===== config.mk =====
export PLATFORM = ihp-sg13g2
export DESIGN_NAME = chrono_engine
export DESIGN_NICKNAME = d
export VERILOG_FILES = /design/src/rtl/chrono_pkg.sv /design/src/rtl/bcd_time_step.sv /design/src/rtl/chrono_engine.sv
export SDC_FILE = /design/constraint.sdc
export NUM_CORES = 1
export LEC_CHECK = 0
export BUFFER_PORTS_ARGS = -buffer_cell sg13g2_buf_4
export CELL_PAD_IN_SITES_DETAIL_PLACEMENT = 1
export CELL_PAD_IN_SITES_GLOBAL_PLACEMENT = 1
export CORE_MARGIN = 22
export CORE_UTILIZATION = 53
export DETAILED_ROUTE_END_ITERATION = 16
export GPL_TIMING_DRIVEN = 0
export PLACE_DENSITY_LB_ADDON = 0.1
export SLEW_MARGIN = 15
export SYNTH_ARGS = -nofsm -noshare
export SYNTH_HDL_FRONTEND = slang
export SYNTH_HIERARCHICAL = 1
export SYNTH_SLANG_ARGS = --single-unit

===== constraint.sdc =====
create_clock -name clk_core -period 3.3 [get_ports clk_core]
set_clock_uncertainty 0.05 [all_clocks]
set_input_delay 0.33 -clock clk_core [delete_from_list [all_inputs] [get_ports clk_core]]
set_output_delay 0.33 -clock clk_core [all_outputs]
set_load 0.01 [all_outputs]

===== src/rtl/chrono_pkg.sv =====
// Shared types and BCD helpers for the chrono_engine timekeeping core.
// The time value and the lap entries share one packed {min, sec, ms_10} layout.
package chrono_pkg;

    typedef enum logic [1:0] {
        ST_IDLE,
        ST_RUN,
        ST_PAUSE,
        ST_DONE
    } chrono_state_e;

    localparam logic [7:0] BCD_59 = 8'h59;
    localparam logic [7:0] BCD_99 = 8'h99;
    localparam int         LAP_W  = 24;

    typedef struct packed {
        logic [7:0] min;
        logic [7:0] sec;
        logic [7:0] ms_10;
    } lap_t;

    function automatic logic [7:0] to_bcd(input int v);
        return 8'(((v / 10) << 4) | (v % 10));
    endfunction

    function automatic logic bcd_ok(input logic [7:0] b);
        return (b[7:4] <= 4'd9) && (b[3:0] <= 4'd9);
    endfunction

    function automatic logic [7:0] bcd_inc(input logic [7:0] b);
        if (b[3:0] == 4'd9) begin
            return {b[7:4] + 4'd1, 4'd0};
        end
        return {b[7:4], b[3:0] + 4'd1};
    endfunction

    function automatic logic [7:0] bcd_dec(input logic [7:0] b);
        if (b[3:0] == 4'd0) begin
            return {b[7:4] - 4'd1, 4'd9};
        end
        return {b[7:4], b[3:0] - 4'd1};
    endfunction

endpackage


===== src/rtl/bcd_time_step.sv =====
// Combinational one-step increment/decrement of a BCD {min, sec, ms_10} value.
// term_o flags the end of counting: saturation when counting up, zero when counting down.
module bcd_time_step
    import chrono_pkg::*;
#(
    parameter int MAX_MIN = 99
) (
    input  lap_t cur_i,
    input  logic down_i,
    output lap_t nxt_o,
    output logic term_o
);

    localparam logic [7:0] MAX_MIN_BCD = to_bcd(MAX_MIN);

    always_comb begin
        nxt_o  = cur_i;
        term_o = 1'b0;
        if (!down_i) begin
            // At the ceiling the value is held rather than wrapped.
            if (cur_i.min == MAX_MIN_BCD && cur_i.sec == BCD_59 && cur_i.ms_10 == BCD_99) begin
                term_o = 1'b1;
            end else if (cur_i.ms_10 != BCD_99) begin
                nxt_o.ms_10 = bcd_inc(cur_i.ms_10);
            end else begin
                nxt_o.ms_10 = 8'h00;
                if (cur_i.sec != BCD_59) begin
                    nxt_o.sec = bcd_inc(cur_i.sec);
                end else begin
                    nxt_o.sec = 8'h00;
                    nxt_o.min = bcd_inc(cur_i.min);
                end
            end
        end else begin
            if (cur_i == '0) begin
                term_o = 1'b1;
            end else begin
                if (cur_i.ms_10 != 8'h00) begin
                    nxt_o.ms_10 = bcd_dec(cur_i.ms_10);
                end else begin
                    nxt_o.ms_10 = BCD_99;
                    if (cur_i.sec != 8'h00) begin
                        nxt_o.sec = bcd_dec(cur_i.sec);
                    end else begin
                        nxt_o.sec = BCD_59;
                        nxt_o.min = bcd_dec(cur_i.min);
                    end
                end
                term_o = (nxt_o == '0);
            end
        end
    end

endmodule


===== src/rtl/chrono_engine.sv =====
// Stopwatch / countdown engine: 10 ms prescaler, BCD time base, preset load
// and a lap-record FIFO whose head is presented on registered outputs.
module chrono_engine
    import chrono_pkg::*;
#(
    parameter int TICK_DIV  = 100000,
    parameter int LAP_DEPTH = 4,
    parameter int MAX_MIN   = 99
) (
    input  logic                         clk_core,
    input  logic                         rst_n,
    input  logic                         mode_i,
    input  logic                         start_stop_i,
    input  logic                         clear_i,
    input  logic                         load_i,
    input  logic [7:0]                   load_min_i,
    input  logic [7:0]                   load_sec_i,
    input  logic                         lap_i,
    input  logic                         lap_rd_i,
    output logic [7:0]                   min_o,
    output logic [7:0]                   sec_o,
    output logic [7:0]                   ms_10_o,
    output logic                         running_o,
    output logic                         time_out_o,
    output logic [7:0]                   lap_min_o,
    output logic [7:0]                   lap_sec_o,
    output logic [7:0]                   lap_ms_10_o,
    output logic                         lap_valid_o,
    output logic [$clog2(LAP_DEPTH):0]   lap_count_o,
    output logic                         lap_ovf_o
);

    localparam int             PW          = $clog2(TICK_DIV);
    localparam int             AW          = $clog2(LAP_DEPTH);
    localparam int             CW          = AW + 1;
    localparam logic [PW-1:0]  TICK_LAST   = PW'(TICK_DIV - 1);
    localparam logic [7:0]     MAX_MIN_BCD = to_bcd(MAX_MIN);

    chrono_state_e state_q;
    logic          mode_q;
    logic          running_q;
    logic          done_q;
    logic [PW-1:0] presc_q;
    lap_t          time_q;
    lap_t          step_time;
    logic          step_term;
    logic          tick;
    logic [7:0]    load_min_c;
    logic [7:0]    load_sec_c;

    assign tick       = (state_q == ST_RUN) && (presc_q == TICK_LAST);
    assign load_min_c = (bcd_ok(load_min_i) && load_min_i <= MAX_MIN_BCD) ? load_min_i : MAX_MIN_BCD;
    assign load_sec_c = (bcd_ok(load_sec_i) && load_sec_i <= BCD_59) ? load_sec_i : BCD_59;

    bcd_time_step #(.MAX_MIN(MAX_MIN)) u_step (
        .cur_i  (time_q),
        .down_i (mode_q),
        .nxt_o  (step_time),
        .term_o (step_term)
    );

    // Priority: clear, then load, then start_stop, then tick.
    always_ff @(posedge clk_core or negedge rst_n) begin
        if (!rst_n) begin
            state_q   <= ST_IDLE;
            mode_q    <= 1'b0;
            presc_q   <= '0;
            time_q    <= '0;
            running_q <= 1'b0;
            done_q    <= 1'b0;
        end else if (clear_i) begin
            state_q   <= ST_IDLE;
            presc_q   <= '0;
            time_q    <= '0;
            running_q <= 1'b0;
            done_q    <= 1'b0;
        end else begin
            case (state_q)
                ST_IDLE: begin
                    if (load_i) begin
                        time_q <= {load_min_c, load_sec_c, 8'h00};
                    end else if (start_stop_i) begin
                        state_q   <= ST_RUN;
                        mode_q    <= mode_i;
                        presc_q   <= '0;
                        running_q <= 1'b1;
                    end
                end
                ST_RUN: begin
                    if (start_stop_i) begin
                        state_q   <= ST_PAUSE;
                        running_q <= 1'b0;
                    end else if (mode_q && time_q == '0) begin
                        state_q   <= ST_DONE;
                        running_q <= 1'b0;
                        done_q    <= 1'b1;
                    end else if (tick) begin
                        presc_q <= '0;
                        time_q  <= step_time;
                        if (step_term) begin
                            state_q   <= ST_DONE;
                            running_q <= 1'b0;
                            done_q    <= 1'b1;
                        end
                    end else begin
                        presc_q <= presc_q + PW'(1);
                    end
                end
                ST_PAUSE: begin
                    if (start_stop_i) begin
                        state_q   <= ST_RUN;
                        presc_q   <= '0;
                        running_q <= 1'b1;
                    end
                end
                default: begin
                end
            endcase
        end
    end

    logic [AW-1:0]    wr_ptr_q;
    logic [AW-1:0]    rd_ptr_q;
    logic [AW-1:0]    rd_ptr_d;
    logic [CW-1:0]    count_q;
    logic [CW-1:0]    count_d;
    logic             ovf_q;
    lap_t             head_q;
    lap_t             head_d;
    logic [LAP_W-1:0] mem_q [LAP_DEPTH];
    logic             lap_req;
    logic             full;
    logic             push_en;
    logic             pop_en;

    assign lap_req = !clear_i && lap_i && (state_q == ST_RUN || state_q == ST_PAUSE);
    assign full    = (count_q == CW'(LAP_DEPTH));
    assign pop_en  = !clear_i && lap_rd_i && (count_q != '0);
    assign push_en = lap_req && (!full || pop_en);

    // The head register looks ahead at the post-update FIFO, bypassing a push that lands on it.
    always_comb begin
        rd_ptr_d = pop_en ? rd_ptr_q + AW'(1) : rd_ptr_q;
        count_d  = count_q + CW'(push_en) - CW'(pop_en);
        head_d   = '0;
        if (count_d != '0) begin
            if (push_en && rd_ptr_d == wr_ptr_q) begin
                head_d = time_q;
            end else begin
                head_d = mem_q[rd_ptr_d];
            end
        end
    end

    always_ff @(posedge clk_core) begin
        if (push_en) begin
            mem_q[wr_ptr_q] <= time_q;
        end
    end

    always_ff @(posedge clk_core or negedge rst_n) begin
        if (!rst_n) begin
            wr_ptr_q <= '0;
            rd_ptr_q <= '0;
            count_q  <= '0;
            ovf_q    <= 1'b0;
            head_q   <= '0;
        end else if (clear_i) begin
            wr_ptr_q <= '0;
            rd_ptr_q <= '0;
            count_q  <= '0;
            ovf_q    <= 1'b0;
            head_q   <= '0;
        end else begin
            if (push_en) begin
                wr_ptr_q <= wr_ptr_q + AW'(1);
            end
            rd_ptr_q <= rd_ptr_d;
            count_q  <= count_d;
            head_q   <= head_d;
            if (lap_req && !push_en) begin
                ovf_q <= 1'b1;
            end
        end
    end

    assign min_o       = time_q.min;
    assign sec_o       = time_q.sec;
    assign ms_10_o     = time_q.ms_10;
    assign running_o   = running_q;
    assign time_out_o  = done_q;
    assign lap_min_o   = head_q.min;
    assign lap_sec_o   = head_q.sec;
    assign lap_ms_10_o = head_q.ms_10;
    assign lap_valid_o = (count_q != '0);
    assign lap_count_o = count_q;
    assign lap_ovf_o   = ovf_q;

endmodule


**Word-level counts from Yosys, hierarchy flattened**

Memories as Yosys holds them, arrays and structs flattened.
Cells that the tools add are included.

- RAM bits: 96
- Memories: 1
- Register bits after elaboration: 78
- Latch bits: 0
- Bits in read-only memories: 0
- Logic and storage cells: 226

Memories:

| memory | words | bits a word | rd ports | clocked after Yosys merged registers in | write ports | line | RTL |
|---|---|---|---|---|---|---|---|
| mem_q | 4 | 24 | 1 | 0 | 1 | chrono_engine.sv:130 | `logic [LAP_W-1:0] mem_q [LAP_DEPTH];` |

- Reductions and logical operators: 47
- Add/subtract/negate cells: 17
- Shifts and indexed selects: 0
- $mul: 0
- Div/mod/pow operators: 0
- Bitwise gates (word level): 2
- Multiplexer cells: 107
- Equal/unequal tests: 28
- Magnitude comparators: 6

Operators with widths:

| kind | number |
|---|---|
| 2-to-1 mux 24 bit | 11 |
| 2-to-1 mux 8 bit | 22 |
| 2-to-1 mux 17 bit | 6 |
| 2-to-1 mux 16 bit | 4 |
| case mux 17 bit (3 select lines) | 1 |
| logical NOT 24 bit | 2 |
| 2-to-1 mux 1 bit | 48 |
| case mux 24 bit (2 select lines) | 1 |
| adder 4 x 1 -> 4 bit, second input constant | 6 |
| subtractor 4 x 1 -> 4 bit, second input constant | 6 |
| 2-to-1 mux 2 bit | 11 |
| AND reduction 9 bit | 2 |
| adder 17 x 1 -> 17 bit, second input constant | 1 |
| equality test 17 bit, second input constant | 1 |
| equality test 8 bit, second input constant | 2 |
| less-or-equal comparator 4 bit, second input constant | 4 |
| != test 4 bit, second input constant | 4 |
| AND reduction 4 bit | 4 |
| AND reduction 8 bit | 2 |
| nonzero test 8 bit | 2 |
| logical AND 1 bit | 15 |
| != test 3 bit, second input constant | 5 |
| nonzero test 3 bit | 5 |
| equality test 4 bit, second input constant | 3 |
| 28 further kinds | 39 |

**Longest topological paths before layout**

Gate-level depths: netlist of run 1.

- Depth after elaboration: 20
- Gate-level depth with buffers: 11

**Modules after synthesis**

Netlist of run 1, hierarchy kept.

Modules (own cells, without submodules):

| module | instances | area an instance (µm²) | cells each |
|---|---|---|---|
| chrono_engine | 1 | 17517.9 | 1021 |
| bcd_time_step | 1 | 2431.1 | 244 |

**Least setup slack after synthesis of run 1**

No wires, ideal clock.

- Path type: register to register
- From: reg time_q, in the netlist ms_10_o[1]
- To: reg time_q, in the netlist min_o[3]
- Clock period less this slack: 1780 ps
- Setup time: 122 ps
- Data arrival time: 1608 ps
- Setup slack: 1520 ps
- Stages on the path, launching flop included: 11
- Cell sequence: dfrbpq_1 > buf_8 > or4_1 > nor4_2 > nand4_1 > nor2_1 > mux2_1 > mux2_1 > o21ai_1 > nor2_1 > mux2_1

RTL lines:

| element | line | RTL |
|---|---|---|
| start: declaration | chrono_engine.sv:44 | `lap_t time_q;` |
| start signal: assignment | chrono_engine.sv:81 | `time_q <= {load_min_c, load_sec_c, 8'h00};` |
| start signal: assignment | chrono_engine.sv:99 | `time_q <= step_time;` |

**Worst setup path in the final report of run 1**

- From: reg state_q[1]
- To: mem mem_q[2][10]

- Cells in the longest elaborated chain, start to end: 6
- Elaborated cells between the ends (all ways): 7
- Classes of those cells: eq/ne: 2; mux: 2; reduce/logical: 3

Ends and longest elaborated chain:

| element | line | RTL |
|---|---|---|
| start: declaration | chrono_engine.sv:39 | `chrono_state_e state_q;` |
| start signal: assignment | chrono_engine.sv:65 | `state_q <= ST_IDLE;` |
| start signal: assignment | chrono_engine.sv:72 | `state_q <= ST_IDLE;` |
| start signal: assignment | chrono_engine.sv:83 | `state_q <= ST_RUN;` |
| equality test 2 x 1 -> 1 bit or equality test 2 bit (tied branches) | chrono_engine.sv:136 | `assign lap_req = !clear_i && lap_i && (state_q == ST_RUN \|\| state_q == ST_PAUSE);` |
| logical OR 1 bit (*) | chrono_engine.sv:136 |  |
| logical AND 1 bit (*) | chrono_engine.sv:136 |  |
| logical AND 1 bit (*) | chrono_engine.sv:139 | `assign push_en = lap_req && (!full \|\| pop_en);` |
| 2-to-1 mux 1 bit (*) | chrono_engine.sv:156 | `if (push_en) begin` |
| 2-to-1 mux 1 bit (not written as such) (*) | chrono_engine.sv:157 | `mem_q[wr_ptr_q] <= time_q;` |
| end: declaration | chrono_engine.sv:130 |  |

Every way passes the cells marked *; elsewhere a longest branch is shown, timed or not.

==> results of run 1 <==
==> cells in the final DEF, fill, tap and decap left out, types with 8 or more instances in the layout <==
cell type,instances
o21ai_1,140
a21oi_1,61
tiehi,96
nand4_1,9
and2_1,26
or2_1,8
buf_8,43
nor2b_1,53
nor4_2,11
nand3_1,28
nand2_1,70
nor3_1,74
buf_2,37
a221oi_1,80
nor4_1,13
buf_16,18
buf_4,92
dfrbpq_1,174
xnor2_1,15
nand2b_1,13
nor2_1,107
mux2_1,104
inv_1,91
buf_1,172
nand3b_1,8
==> worst paths after layout <==
check                                start      endpoint  slack [ps]
worst max-delay path            state_q[1]  mem_q[2][10]         940
max in group asynchronous            rst_n      min_o[0]        2210
worst min register to register   lap_ovf_o     lap_ovf_o         230
worst min-delay path                mode_i        mode_q         110
min in group asynchronous            rst_n      sec_o[7]         310
worst max register to register  state_q[1]  mem_q[2][10]         940
==> worst max-delay path, stage by stage, from the launching register on <==
cell and delay (ps):
dfrbpq_1 170, buf_4 80, nand2b_1 80, buf_4 90, buf_1 180, a21oi_2 110, nand3_1 90, buf_2 110
buf_1 190, nor3_2 180, buf_2 140, buf_1 220, buf_4 180, buf_1 240, o21ai_1 110
==> logic make-up (layout without fill, tap and decap cells) <==
| family | count (synthesis) | in the layout | share of synthesized area |
|---|---|---|---|
| and+or+nand+nor | 454 | 454 | 0.209 |
| AOI/OAI and AO/OA | 299 | 299 | 0.161 |
| buffers and inverters | 211 | 453 | 0.0910 |
| DFF | 174 | 174 | 0.427 |
| muxes | 105 | 105 | 0.0965 |
| xor gates and xnor gates | 21 | 21 | 0.0153 |
| other | 1 | 96 | 0.000364 |
==> cell type report <==
type | instances | area [sq um] | share of cell area
multi-input combinational | 879 | 9600 | 0.399
tie | 96 | 697 | 0.0289
sequential | 174 | 8520 | 0.354
inverter | 77 | 419 | 0.0174
buffer | 134 | 1400 | 0.0580
clock buffer | 49 | 1500 | 0.0625
timing repair buffer | 179 | 1850 | 0.0769
clock inverter | 14 | 76.2 | 0.00317
==> layer usage <==
metal	vias to the layer above	global-route usage
Metal5	-	0
Metal4	4	0.00474
Metal3	347	0.185
Metal1	5173	-
Metal2	5104	0.313
==> power by group through the flow <==
stage               Combinational, mW  Clock, mW  Sequential [mW]
floorplan                       0.438          0             3.04
global placement                0.618          0             3.06
detailed placement              0.665          0             3.06
CTS                             0.673       2.18             3.04
global route                    0.747       2.28             3.04
finish                          0.685       2.18             3.03
==> per-stage QoR <==
stage | power [mW] | worst slack (ps) | utilization | cells
finish | 5.90 | 941 | 0.644 | 1602
global route | 6.07 | 831 | 0.644 | 1602
CTS | 5.89 | 990 | 0.644 | 1602
detailed placement | 3.73 | 930 | 0.602 | 1539
global placement | 3.68 | 1190 | 0.582 | 1436
floorplan | 3.48 | 1520 | - | 1360
==> registers in the layout, summed over array words and instances (netlist names), 2 cells and up <==
name         flops
mem_q           96
presc_q         17
lap_min_o        8
lap_ms_10_o      8
lap_sec_o        8
min_o            8
ms_10_o          8
sec_o            8
lap_count_o      3
rd_ptr_q         2
state_q          2
wr_ptr_q         2
==> metrics, run 1 <==
Min Hold Slack=around 110 ps; hold path depth=2; Reg power frac=0.515; largest net degree at the start of global routing=17; Worst Path Max Fanout=8; Clk network pwr share=0.369; Max VDD drop=roughly 4.4 mV; routed length on Metal3=about 23000 um; GP Congestion=approximately 0.53; Slew @ Worst Pin=529 ps; Post-DRT Antenna Nets=0; initial drt markers=~800; Filler Cell Count=around 2500; max-fanout violation count=1; # DRC=0; Syn Area/Cell=roughly 16 sq um; Vias/cell=about 6.6; # diodes=0; max layer used=Metal5; Setup crit end kind=flip-flop; GRT Overall Usage=0.122; initial antenna violation count=0; cell count after synthesis=between 1000 and 1500; outcome=finished, violations left; Die ar.=between 50000 and 60000 sq um; Psw=~1.2 mW; HP Class=input pin to flip-flop; final WL=roughly 52000 um; Max Freq=around 420 MHz; port buffer count=76; fin. max-slew vios=0; Placed Area=about 22000 sq um; global-route wire length before repair=80800 um; power density over cell area=roughly 240 nW/um^2; Metal4 WL post-DR=about 2800 um; Core Region=around 37000 sq um; H-tree depth=5; final net count=1614; DR WL/cell=about 33 um; WP data arrival=2560 ps; Die H=approximately 240 um; post-CTS setup buffers=0; ranking of synthesized cells by area=dfrbpq_1, mux2_1, o21ai_1, a221oi_1, nor2_1; CTS sink cnt=174; post-CTS sizing=0; Synth top area share=0.427; tapcell count=0; RSZ-0062 raised after global routing=no; Ys Warns=4; Synth area leader=dfrbpq_1; First-pass DRT Iterations=5; # setup viols final=0; Post-DP HPWL=between 40000 and 50000 um; most instantiated library cell after synthesis=dfrbpq_1; Switching Share=0.200; synth cell count leaders=dfrbpq_1, o21ai_1, nor2_1; TritonCTS clock tree=done; Internal Power=4.72 mW; initial core utilization=0.534; WP data required=~3500 ps; WL Metal2=26900 um; Pleak=between 800 and 900 nW; MaxCap Viol Count=0; CTS buffer count=around 50; setup TNS=0 ps; Root Buffer=buf_8; vias in the first global route=roughly 11000; CTS Buffer Depth=3; crit path time final=approximately 2400 ps; proportion of layout cells with a drive suffix above 1=0.137; total grt overflow=0; Hold-fix buffers, CTS=0; fin crit share=0.715; Crit Path Category=flip-flop to flip-flop; I/O Pins=just under 80; worst skew pair latency=approximately 380 ps; Die X=approximately 240 um; final hold viol count=0; floorplan row count=just over 50; Vias=10600; cell count of the worst reg-to-reg path=14; Distinct cells, synth=39; Syn-to-layout area delta=20.7%; Synth Cell Area=19900 sq um; Synth Register Bits=roughly 170; Main synth FF type=dfrbpq_1; slew margin rel.=0.789; Combinational Power Share=0.116; clk slew on worst S/H paths=30 ps; sequential fraction of the synthesis area=0.427; final instance area=around 24000 sq um; startpoint class of the critical path=flip-flop; failing checks=max-fanout violations
(Power assumes the default switching activity.)
==> inputs of run 2 (changes only) <==
--- a/config.mk
+++ b/config.mk
@@ -5,11 +5,12 @@
 export SDC_FILE = /design/constraint.sdc
 export NUM_CORES = 1
 export LEC_CHECK = 0
+export ABC_AREA = 1
 export BUFFER_PORTS_ARGS = -buffer_cell sg13g2_buf_4
 export CELL_PAD_IN_SITES_DETAIL_PLACEMENT = 1
 export CELL_PAD_IN_SITES_GLOBAL_PLACEMENT = 1
 export CORE_MARGIN = 22
-export CORE_UTILIZATION = 53
+export CORE_UTILIZATION = 48
 export DETAILED_ROUTE_END_ITERATION = 16
 export GPL_TIMING_DRIVEN = 0
 export PLACE_DENSITY_LB_ADDON = 0.1
==> constraint.sdc (replaced) <==
create_clock -name clk_core -period 2.3 [get_ports clk_core]
set_clock_uncertainty 0.05 [all_clocks]
set_input_delay 0.23 -clock clk_core [delete_from_list [all_inputs] [get_ports clk_core]]
set_output_delay 0.23 -clock clk_core [all_outputs]
set_load 0.01 [all_outputs]
==> metrics, run 2 <==
outcome=finished, violations left; failing checks=max-fanout violations; Final Total Pwr=14.1 mW (+140%); Die H=239 um (+0.45%); Most Frequent Cell on Critical Path=nand3_1; most frequent cells in the layout=nand2_1, dfrbpq_1, buf_1, inv_1, nor2_1; WL Metal2=26100 um (-3.2%); Worst Path Max Fanout=5 (-3); synth cell count leaders=nand2_1, dfrbpq_1, nor2_1; Synth area leader=dfrbpq_1; Max Freq=443 MHz (+4.5%); proportion of layout cells with a drive suffix above 1=0.177 (+0.0402); Worst path max stage delay=200 ps (-40 ps); Worst Path Buf+Inv=0 (-9); routed length on Metal3=21100 um (-6.9%); Synth Cell Area=18300 sq um (-8.4%); most instantiated library cell after synthesis=nand2_1; CP max-delay cell=dfrbpq_2; Root Buffer=buf_8; RR Endpoint=state_q[1]; Main synth FF type=dfrbpq_1; Slew @ Worst Pin=329 ps (-200 ps); slew margin rel.=0.869 (+0.0797); Setup crit end kind=flip-flop; largest registers=mem_q x96, presc_q x17; GRT Overall Usage=0.111 (-0.0113); Syn Area/Cell=14.1 sq um (-10%); # diodes=0 (unchanged); Pleak=867 nW (+6.5%); Placement Setup Slack=-527 ps (-1460 ps); initial drt markers=547 (-31%); Min Hold Slack=31.6 ps (-74.4 ps); First-pass DRT Iterations=4 (-1); HP Class=input pin to flip-flop; CTS sink cnt=174 (unchanged); Die X=239 um (+0.45%); max reg flops=96 (unchanged); Ys Warns=4 (unchanged); final hold viol count=0 (unchanged); # setup viols final=0 (unchanged); final net count=1685 (+4.4%); DR WL/cell=29.0 um (-11%); CP top delay family=simple AND/OR/NAND/NOR gates; final WL=48600 um (-7.2%); fin crit share=0.982 (+0.267); cell count of the worst reg-to-reg path=17 (+3); Hold Crit Start=load_min_i[5]; hold path depth=3 (+1); clk slew on worst S/H paths=30 ps (about the same); sequential fraction of the synthesis area=0.467 (+0.0393); floorplan row count=51 (unchanged); H-tree depth=5 (unchanged); initial core utilization=0.486 (-0.0474); Final Core Density=0.611 (-0.0327); CTS buffer count=49 (unchanged); Hold Path End=min_o[5]; CTS Buffer Depth=3 (unchanged); Post-DP HPWL=37200 um (-7.9%); Vias/cell=5.95 (-10%); largest net degree at the start of global routing=17 (unchanged); global-route wire length before repair=73500 um (-9.0%); Synth top area share=0.467 (+0.0393); initial antenna violation count=0 (unchanged); total grt overflow=0 (unchanged); ranking of synthesized cells by area=dfrbpq_1, nand2_1, nand3_1, nor2_1, o21ai_1; RSZ-0062 raised after global routing=yes; port buffer count=78 (+2.6%); setup TNS=0 ps (unchanged); WP data required=2490 ps (-1010 ps); Syn-to-layout area delta=25.7%; Synth Register Bits=174 (unchanged); worst skew pair latency=380 ps (about the same); cell count after synthesis=1294 (+2.3%); R2R setup slack=40 ps (-900 ps); # DRC=0 (unchanged); Top reg by flops=mem_q; critical-path cell list=nor2_2 > nand3_1 > nor3_2 > nand3_1 > nor3_2 > nand3_1 > nand2_1 > nand2_1 > nor2_1 > nand2_1 > nor3_2 > nor2b_1 > nor2_2 > nor4_2 > nor2_1 > nand3_1 > a21oi_1; Crit Path Category=flip-flop to flip-flop; most common cell after layout, fill and taps aside=nand2_1; Die ar.=57200 sq um (+0.91%); MaxCap Viol Count=0 (unchanged); WP data arrival=2450 ps (-110 ps); RR Startpoint=ms_10_o[1]; Post-DRT Antenna Nets=0 (unchanged); GP Congestion=0.523 (-1.7%); fin. max-slew vios=0 (unchanged); I/O Pins=79 (unchanged); startpoint class of the critical path=flip-flop; Core Region=37600 sq um (+0.50%); power density over cell area=615 nW/um^2 (+150%); vias in the first global route=10300 (-7.3%); Metal4 WL post-DR=1440 um (-48%); tapcell count=0 (unchanged); crit path time final=2260 ps (-101 ps); Max VDD drop=9.73 mV (+120%); Vias=9953 (-6.4%); final setup margin=41.9 ps (-899 ps); TritonCTS clock tree=done; max-fanout violation count=1 (unchanged); Distinct cells, synth=32 (-18%)
[run 2: cell count changes after synthesis, moves of 42 or more]
cell / change
nand2_1: +154
mux2_1: -103
nand3_1: +91
a221oi_1: -80
nor3_1: -53
nand2b_1: +51
nand3b_1: +43
buf_1: -42
o21ai_1: -42
[run 2: metal layers]
metal   GRT usage  up-vias  part of all wire
Metal1          -     5027                 -
Metal2      0.278     4709              0.54
Metal3      0.175      217              0.43
Metal4   0.000381        0             0.030
Metal5          0        -                 0
[run 2: stage by stage]
stage,cell area [sq um],cells
after floorplan,19000,1389
after detailed placement,20800,1561
after global placement,20100,1467
after CTS,22500,1639
final,23000,1673
after global routing,23000,1673
[run 2: timing repair]
action                     CTS  global route
setup buffers               13            36
hold endpoints to repair     2             1
resized for setup           17            45
pin swaps                    9            18
hold buffers                 2             1
setup endpoints to repair   23            46
[run 2: final cells by class]
| cell class | instances | area, sq um |
|---|---|---|
| multi-input cells | 930 | 8500 |
| clock inverters | 14 | 76.2 |
| inverters | 119 | 675 |
| clock buffers | 49 | 1500 |
| fillers | 2637 | 14600 |
| repair buffers | 221 | 2280 |
| tie cells | 96 | 697 |
| plain buffers | 70 | 688 |
| flip-flops and latches | 174 | 8540 |
[run 2: how the worst max path moves through the flow]
stage / cells after the start / from / end
floorplan: 15 / ms_10_o[3] / state_q[0]
global placement: 15 / ms_10_o[3] / state_q[1]
detailed placement: 17 / ms_10_o[4] / state_q[1]
CTS: 18 / ms_10_o[4] / state_q[1]
global route: 19 / ms_10_o[1] / state_q[1]
finish: 17 / ms_10_o[1] / state_q[1]
[run 2: worst register-to-register path: cells and delay by family, from the launching register on]
kind	cells	stage delay (ps)
simple gates	16	1770
compound gates	1	110
flops	1	200
[run 2: kinds of logic after synthesis]
family / share of synthesized area
other: 0.000397
AOI/OAI and AO/OA: 0.102
xor gates and xnor gates: 0.0175
and+or+nand+nor: 0.339
DFF: 0.467
muxes: 0.000993
buffers and inverters: 0.0735
[run 2: where the power goes]
group	total [mW]	internal, mW	switching [mW]
clock network	3.14	2.08	1.05
registers	5.73	5.36	0.368
logic	5.25	2.21	3.04
==> inputs of run 3 (changes only) <==
--- a/config.mk
+++ b/config.mk
@@ -9,6 +9,7 @@
 export BUFFER_PORTS_ARGS = -buffer_cell sg13g2_buf_4
 export CELL_PAD_IN_SITES_DETAIL_PLACEMENT = 1
 export CELL_PAD_IN_SITES_GLOBAL_PLACEMENT = 1
+export CORE_ASPECT_RATIO = 0.5
 export CORE_MARGIN = 22
 export CORE_UTILIZATION = 48
 export DETAILED_ROUTE_END_ITERATION = 16
==> metrics, run 3 (same netlist as run 2, synthesis figures left out) <==
outcome=finished, violations left; failing checks=max-fanout violations, negative setup slack; port buffer count=78 (unchanged); power density over cell area=623 nW/um^2 (+1.4%); fin crit share=1.01 (+0.0314); Final Core Density=0.612 (+0.000613); final setup margin=-30.3 ps (-72.2 ps); crit path time final=2330 ps (+72.2 ps); GRT Overall Usage=0.116 (+0.00498); Psw=4.63 mW (+3.9%); Setup crit end kind=flip-flop; Pleak=864 nW (-0.29%); Placed Area=20800 sq um (-0.10%); startpoint class of the critical path=flip-flop; Worst Path Max Fanout=8 (+3); final hold viol count=0 (unchanged); total grt overflow=0 (unchanged); max-fanout violation count=1 (unchanged); Syn-to-layout area delta=25.5%; Die X=320 um (+34%); Vias=10100 (+1.1%); Reg power frac=0.405 (about the same); Top reg by flops=mem_q; final std cells w/o fill=1672 (-0.060%); placed cells=1558 (-0.19%); Final Total Pwr=14.3 mW (+1.3%); Vias/cell=6.02 (+1.2%); I/O Pins=79 (unchanged); RSZ-0062 raised after global routing=yes; Slew @ Worst Pin=335 ps (+5.31 ps); Internal Power=9.66 mW (about the same); # setup viols final=2 (+2); initial drt markers=587 (+7.3%); Post-DP HPWL=39600 um (+6.3%); DR WL/cell=31.4 um (+8.2%); vias in the first global route=10400 (+1.3%); GP Congestion=0.495 (-5.4%); CTS sink cnt=174 (unchanged); RR Startpoint=min_o[0]; Post-DRT Antenna Nets=0 (unchanged); initial core utilization=0.487 (+0.000988); largest net degree at the start of global routing=17 (unchanged); Die ar.=58200 sq um (+1.8%); WP data required=2500 ps (about the same); most common cell after layout, fill and taps aside=nand2_1; HP Class=input pin to flip-flop; tapcell count=0 (unchanged); CP Capture Point=state_q[0]; crit path launch=min_o[0]; Switching Share=0.324 (+0.00823); Die H=182 um (-24%); initial antenna violation count=0 (unchanged); R2R setup slack=-30 ps (-70 ps); fin. max-slew vios=0 (unchanged); setup TNS=-42.8 ps (-42.8 ps); final net count=1684 (-0.059%); CTS buffer count=49 (unchanged); # diodes=0 (unchanged); Max Freq=429 MHz (-3.1%); floorplan row count=36 (-29%); cell count of the worst reg-to-reg path=13 (-4); largest registers=mem_q x96, presc_q x17; Max VDD drop=11.6 mV (+20%); Core Region=37500 sq um (-0.20%); Combinational Power Share=0.374 (+0.002); final WL=52500 um (+8.1%); TritonCTS clock tree=done; Root Buffer=buf_8; Clk network pwr share=0.221 (about the same); max reg flops=96 (unchanged); Min Hold Slack=25.9 ps (-5.72 ps); # DRC=0 (unchanged); slew margin rel.=0.867 (-0.00212); CTS Buffer Depth=3 (unchanged); H-tree depth=5 (unchanged); MaxCap Viol Count=0 (unchanged); First-pass DRT Iterations=4 (unchanged); clk slew on worst S/H paths=30 ps (about the same); WP data arrival=2530 ps (+80 ps); worst skew pair latency=380 ps (about the same); Crit Path Category=flip-flop to flip-flop; Placement Setup Slack=-549 ps (-21.7 ps); RR Endpoint=state_q[0]; final instance area=22900 sq um (-0.10%); proportion of layout cells with a drive suffix above 1=0.176 (-0.00109); Filler Cell Count=2616 (-0.80%); most frequent cells in the layout=nand2_1, dfrbpq_1, buf_1, inv_1, nor2_1; global-route wire length before repair=77600 um (+5.5%)
==> run 3: area by class of cell <==
class | instances | area, sq um | share of cell area
timing repair buffer | 220 | 2270 | 0.0990
buffer | 70 | 688 | 0.0300
sequential | 174 | 8540 | 0.372
clock inverter | 14 | 76.2 | 0.00332
inverter | 119 | 670 | 0.0292
multi-input combinational | 930 | 8490 | 0.370
tie | 96 | 697 | 0.0304
clock buffer | 49 | 1500 | 0.0656
==> run 3: critical path, cell delays in order (launching register included) <==
cell and delay [ps]:
dfrbpq_1 260, buf_1 250, inv_1 140, nor4_1 290, nand4_1 260, nor3_2 160, nor2_1 100, a21oi_2 100
nand2_2 80, nor2_2 120, nor4_2 90, nor2_2 80, nand3_1 120, a21oi_1 100
==> run 3: worst min path at each step <==
stage                        startpoint            to  slack [ps]  depth (start not counted)
after floorplan             mem_q[3][0]   mem_q[3][0]         220                          2
after global placement     mem_q[0][17]  mem_q[0][17]         230                          2
after detailed placement   mem_q[0][21]  mem_q[0][21]         230                          2
after CTS                 load_min_i[1]      min_o[1]           9                          3
after global routing      load_min_i[5]      min_o[5]          10                          3
final                     load_min_i[5]      min_o[5]          30                          3
==> run 3: power by group through the flow <==
| stage | sequential, mW | clock (mW) | combinational, mW |
|---|---|---|---|
| after global routing | 5.86 | 3.30 | 5.82 |
| after detailed placement | 5.83 | 0 | 4.90 |
| after CTS | 5.80 | 3.16 | 5.11 |
| after global placement | 5.87 | 0 | 4.44 |
| final | 5.80 | 3.15 | 5.35 |
| after floorplan | 5.75 | 0 | 3.09 |
==> run 3: what timing repair did <==
item | CTS | global route
gates resized for setup | 25 | 33
hold buffers | 2 | 0
setup endpoints to repair | 39 | 58
pin swaps | 12 | 20
hold endpoints to repair | 2 | 0
cloned | 0 | 0
setup buffers | 18 | 32
==> run 3: metal layers <==
layer   global-route usage  vias up  wire length, um
Metal5                   0        -                8
Metal4             0.00199        5             1810
Metal3               0.192      268            23700
Metal2               0.278     4769            27000
Metal1                   -     5025                -
